==> src/rtl/register_file_2r1w.sv <==
// rtl/register_file_2r1w.sv - two-read one-write register file with zero entry, optional bypass and write counter
module register_file_2r1w #(
    parameter int DATA_W = 32,
    parameter int ADDR_W = 5,
    parameter bit BYPASS = 1'b1
) (
    input  logic              clk,
    input  logic              rst_n,
    input  logic              we,
    input  logic [ADDR_W-1:0] wa,
    input  logic [DATA_W-1:0] wd,
    input  logic [ADDR_W-1:0] ra1,
    input  logic [ADDR_W-1:0] ra2,
    output logic [DATA_W-1:0] rd1,
    output logic [DATA_W-1:0] rd2,
    input  logic [ADDR_W-1:0] dbg_ra,
    output logic [DATA_W-1:0] dbg_rd,
    output logic [15:0]       wr_cnt
);

    localparam int NUM_ENTRIES = 1 << ADDR_W;

    logic [DATA_W-1:0] mem [NUM_ENTRIES];
    logic              commit;

    // Entry 0 is reset but never written, so it reads as zero from storage too.
    assign commit = we && (wa != '0);

    always_ff @(posedge clk or negedge rst_n) begin
        if (!rst_n) begin
            for (int i = 0; i < NUM_ENTRIES; i++) begin
                mem[i] <= '0;
            end
            wr_cnt <= '0;
        end else if (commit) begin
            mem[wa] <= wd;
            wr_cnt  <= wr_cnt + 16'd1;
        end
    end

    function automatic logic [DATA_W-1:0] read_port(input logic [ADDR_W-1:0] ra, input logic allow_bypass);
        logic [DATA_W-1:0] val;
        val = '0;
        if (rst_n && (ra != '0)) begin
            if (allow_bypass && commit && (wa == ra)) begin
                val = wd;
            end else begin
                val = mem[ra];
            end
        end
        return val;
    endfunction

    assign rd1    = read_port(ra1, BYPASS);
    assign rd2    = read_port(ra2, BYPASS);
    assign dbg_rd = read_port(dbg_ra, 1'b0);

endmodule

==> config.mk <==
export PLATFORM = asap7
export DESIGN_NAME = register_file_2r1w
export DESIGN_NICKNAME = d
export VERILOG_FILES = /design/src/rtl/register_file_2r1w.sv
export SDC_FILE = /design/constraint.sdc
export NUM_CORES = 2
export LEC_CHECK = 0
export BUFFER_PORTS_ARGS = -buffer_cell BUFx2_ASAP7_75t_R
export CORE_MARGIN = 2
export CORE_UTILIZATION = 35
export CORNER = BC
export DETAILED_ROUTE_END_ITERATION = 6
export PLACE_DENSITY = 0.62
export SETUP_SLACK_MARGIN = 20.0
export SYNTH_ARGS = -nofsm -noshare
export SYNTH_HDL_FRONTEND = slang
export SYNTH_SLANG_ARGS = --single-unit
==> constraint.sdc <==
# times in ps, capacitances in fF
create_clock -name clk -period 225 [get_ports clk]
set_clock_uncertainty 5 [all_clocks]
set_input_delay 22.5 -clock clk [delete_from_list [all_inputs] [get_ports clk]]
set_output_delay 22.5 -clock clk [all_outputs]
set_load 1 [all_outputs]
Word-level counts from Yosys, hierarchy flattened

Index checks and enable logic that the tools add are counted.

Bits in registers: 1,040
Latch bits: 0
Bits in writable memories: 0
Memory bits (read-only): 0
Bits of input ports: 55
Output and inout port bits: 112
Logic and storage cells: 73
Memories kept: 0

Add/subtract/negate cells: 1
$mul: 0
Div/mod/pow operators: 0
Magnitude comparators: 5
Eq/ne operators: 2
Shift-type cells: 0
Mux-type cells: 17
Bitwise operators: 4
Reductions and logical operators: 11

Operator list:

| kind                                                                  | count |
|---|---|
| 1024-bit bitwise mux                                                  | 1 |
| 32-bit binary-select mux with 5-bit select                            | 3 |
| 32-bit 2-to-1 mux                                                     | 12 |
| 32-bit demux with 5-bit select                                        | 1 |
| 6-bit greater-or-equal comparator (second input constant)             | 4 |
| 5-bit inverter with 6-bit output                                      | 4 |
| 5-bit nonzero test                                                    | 4 |
| 16-bit by 1-bit adder with 16-bit output (second input constant)      | 1 |
| 5-bit == test                                                         | 2 |
| 1-bit logical AND                                                     | 7 |
| 6-bit by 1-bit < comparator with 1-bit output (second input constant) | 1 |

Longest topological paths before layout

Depth after elaboration: 6
Gate-level depth with buffers: 10
Depth with buffers taken out: 6

Least setup slack after synthesis

No wires, ideal clock.

Path kind: in2out
Start: input ra2[0]
End: output rd2[1]
Data arrival time: 189.2 ps
Data required time: 197.5 ps
Setup slack: 8.3 ps
Stages: 9
Buffers on the path: 4
Path through: BUFx6f BUFx12f BUFx6f BUFx4f NAND2x1 OA211x2 OR5x1 AO32x1 OA21x2

Cells in the longest elaborated chain, start to end: 6

RTL lines:

| item                                                   | RTL line | text |
|---|---|---|
| start: declaration                                     | 13       | `input logic [ADDR_W-1:0] ra2,` |
| 5-bit inverter with 6-bit output (implied by the code) | 48       | `val = mem[ra];` |
| 32-bit binary-select mux with 5-bit select             | 48       |  |
| 32-bit 2-to-1 mux (implied by the code) (2 in series)  | 48       |  |
| 32-bit 2-to-1 mux                                      | 45       | `if (allow_bypass && commit && (wa == ra)) begin` |
| 32-bit 2-to-1 mux (*)                                  | 44       | `if (rst_n && (ra != '0)) begin` |
| end: declaration                                       | 15       | `output logic [DATA_W-1:0] rd2,` |

Every way passes the cells marked *; elsewhere a longest branch is shown, timed or not. The select of a mux whose other input is x is not followed.

Final worst setup path

Start: input ra2[0]
End: output rd2[19]

Same word-level chain as after synthesis.

==> results.md <==
- Outcome: finished with violations
- Violated checks: negative setup slack
- Fmax: a little over 3000 MHz
- Worst EP arrival: between 200 and 300 ps
- H-tree depth: 2
- Setup WS post-layout: -95.71 ps
- Total core area: between 3000 and 4000 um2
- Cell variety after synth: 44
- Die H: between 50 and 60 um
- WL per Instance: 3.853 um
- Finished Core Util: 0.4256
- Design Power: between 20 and 30 mW
- Setup WS pre-CTS: -75.89 ps
- CP startpoint: ra2[0]
- Placed cells: 11190
- Fraction of layout cells with a size suffix above 1: 0.3568
- Clk sinks: 1008
- First-pass GRT wire length: about 60000 um
- Hold Path Class: in -> async
- Predominant post-synthesis flop cell: DFFASRHQNx1
- # port buffers: about 170
- Setup CP Type: in -> out
- Via density per instance: between 8 and 9
- Unrepaired setup endpoints after global routing: yes
- Hold Vio Cnt, Final: 0
- #FFs+latches synth: a little over 1000
- Filler cells: 15020
- Area of placed instances: between 1000 and 1500 um2
- Final Slew Violations: 0
- R2r setup slk: ~15 ps
- Worst-margin pin slew: 286.8 ps
- Fin area: ~1300 um2
- Final nets: 11070
- Worst Setup EP: rd2[19]
- Routability cong.: about 0.67
- Final non-filler cell total: 11680
- Layout area overhead: 21.07%
- RR Endpoint: wr_cnt[11]$_DFFE_PN0P_
- Highest-count cells in the layout ignoring fill and taps: AO21x1, BUFx3, NOR2x1
- Clock tree from TritonCTS: done
- Maximum number of pins on one net before global-route repair: about 120
- Power per cell area: around 22000 nW/um2
- 1st-pass router iterations: 6
- Max-Cap Viols: 0
- Die area: around 3600 um2
- Starting density of the core: 0.3515
- Max IR drop VDD: ~11 mV
- Antenna viol nets, final: 0
- Via count: 103200
- Period utilization: 1.425
- I/O Pins: 167
- CTS root buffer: BUFx16f
- Mean post-synth cell area: 0.1235 um2
- DP Wirelength: around 32000 um
- Sequential area share after synthesis: 0.3507
- Num CTS Buffers: a little under 60
- Post-synth ARST share: 1.000
- CP required: slightly below 200 ps
- Post-route setup TNS: -7777 ps
- Row count: a little over 200
- Crit path capture type: output port
- Cell Area, Synth: 1090 um2
- Commonest non-fill, non-tap cell in the layout: AO21x1
- Clock latency at the later pin of the worst-skew pair: 86 ps
- Register-to-Register Path Depth: 5
- Post-Synthesis Cells: 8824
- Initial DRC count: 3502
- Longest Clk Path Bufs: 3
- N_diodes: 0
- DR DRC count: 0
- Number of global-route vias before repair: 84790
- Die span in x: between 50 and 60 um
- Total Routing Usage GR: 0.1442
- Yosys warning total: 1
- Critical R2R Launch: wr_cnt[4]$_DFFE_PN0P_
- CP Launch Type: input pin
- Total wire length: approximately 45000 um
- Overflow after GRT: 0
- Worst-path clk slew: approximately 14 ps
- Hold slack: between 10 and 15 ps
- CP max FO: 15
- Worst rel slew slack: 0.1037
- Static Leak: between 700 and 800 nW
- Setup-failing EPs final: 96
- Min cycle time layout: ~320 ps
-- kinds of logic (layout without fill, tap and decap cells) --
group	Yosys count	in the layout	synth area share
compound gates	3177	3177	0.3076
buf+inv	1608	2835	0.09467
simple gates	3007	3007	0.2436
flops	1008	1008	0.3507
other cells	1	1008	0.00004015
xor+xnor	23	23	0.003412
-- where the power goes --
group / leakage (nW) / switching [mW] / internal (mW) / total, mW
sequential: 122 / 1.84 / 8.47 / 10.3
combinational: 593 / 5.39 / 6.84 / 12.2
clock: 33.4 / 2.70 / 4.25 / 6.95
total: 748 / 9.92 / 19.6 / 29.5
-- worst max-delay path, cell delays in order --
cell     delay, ps
BUFx8           16
BUFx6f          30
NOR2x1          27
BUFx6f          21
AO221x1         27
OA211x2         24
AO221x1         30
OA21x2          24
BUFx3           15
-- cell usage after synthesis (4+ instances only) --
cell type	instances	area [um2]
AND2x2	323	28.26
AND3x1	106	9.273
AND4x1	27	2.756
AO21x1	1484	129.8
AO221x1	119	17.35
AO222x2	25	4.374
AO22x1	17	2.231
AO32x1	66	7.698
AOI211x1	16	2.799
AOI21x1	9	1.050
AOI221x1	28	5.715
AOI22x1	27	3.937
BUFx12f	10	2.624
BUFx2	720	52.49
BUFx3	122	10.67
BUFx4f	15	1.750
BUFx6f	31	4.520
DFFASRHQNx1	1008	382.1
INVx1	708	30.97
NAND2x1	1063	92.99
NOR2x1	1119	97.89
OA211x2	1037	121.0
OA21x2	284	28.99
OA222x2	7	1.225
OA22x2	4	0.5832
OA31x2	11	2.406
OA33x2	16	2.333
OAI21x1	13	1.516
OAI22x1	10	1.458
OR2x2	16	1.400
OR3x1	273	23.88
OR4x1	33	3.368
OR5x1	41	4.782
XNOR2x2	18	2.887
-- registers in the layout, summed over array words and instances, names as in the netlist --
| signal | count |
|---|---|
| mem | 992 |
| wr_cnt | 16 |
-- worst min-delay path by stage --
stage,to,start,slack (ps)
floorplan,mem[0]$_DFFE_PN0P_,rst_n,0.6
finish,mem[129]$_DFFE_PN0P_,rst_n,14
global route,mem[129]$_DFFE_PN0P_,rst_n,10
global placement,mem[129]$_DFFE_PN0P_,rst_n,27
CTS,mem[242]$_DFFE_PN0P_,wd[18],0.6
detailed placement,mem[129]$_DFFE_PN0P_,rst_n,27
-- per-layer routing --
layer  global-route usage  vias to the layer above  share of wire  routed length [um]
M7              0.0003853                        -        0.00047                  21
M6              0.0003446                       10         0.0012                  54
M5                0.04253                       67          0.048                2159
M4                0.06595                     1246           0.19                8475
M3                 0.2890                    11110           0.47               21150
M2                 0.3079                    57020           0.29               13130
M1                      -                    33790              -                   -
-- area by class of cell --
type	count	area, um2	share of cell area
Sequential cell	1008	382.1	0.2897
Tie cell	1008	44.09	0.03342
Multi-Input combinational cell	6207	605.8	0.4592
Clock inverter	15	1.575	0.001194
Timing Repair Buffer	2017	204.2	0.1548
Tap cell	620	18.08	0.01371
Clock buffer	93	31.80	0.02411
Inverter	710	31.52	0.02390
-- what timing repair did --
action	4_1_cts	5_1_grt
setup endpoints to repair	116	186
cloned	0	3
gates resized for setup	162	19
setup buffers	156	42
hold endpoints to repair	1362	0
hold buffers	179	0
pin swaps	317	133
(Power assumes the default switching activity.)
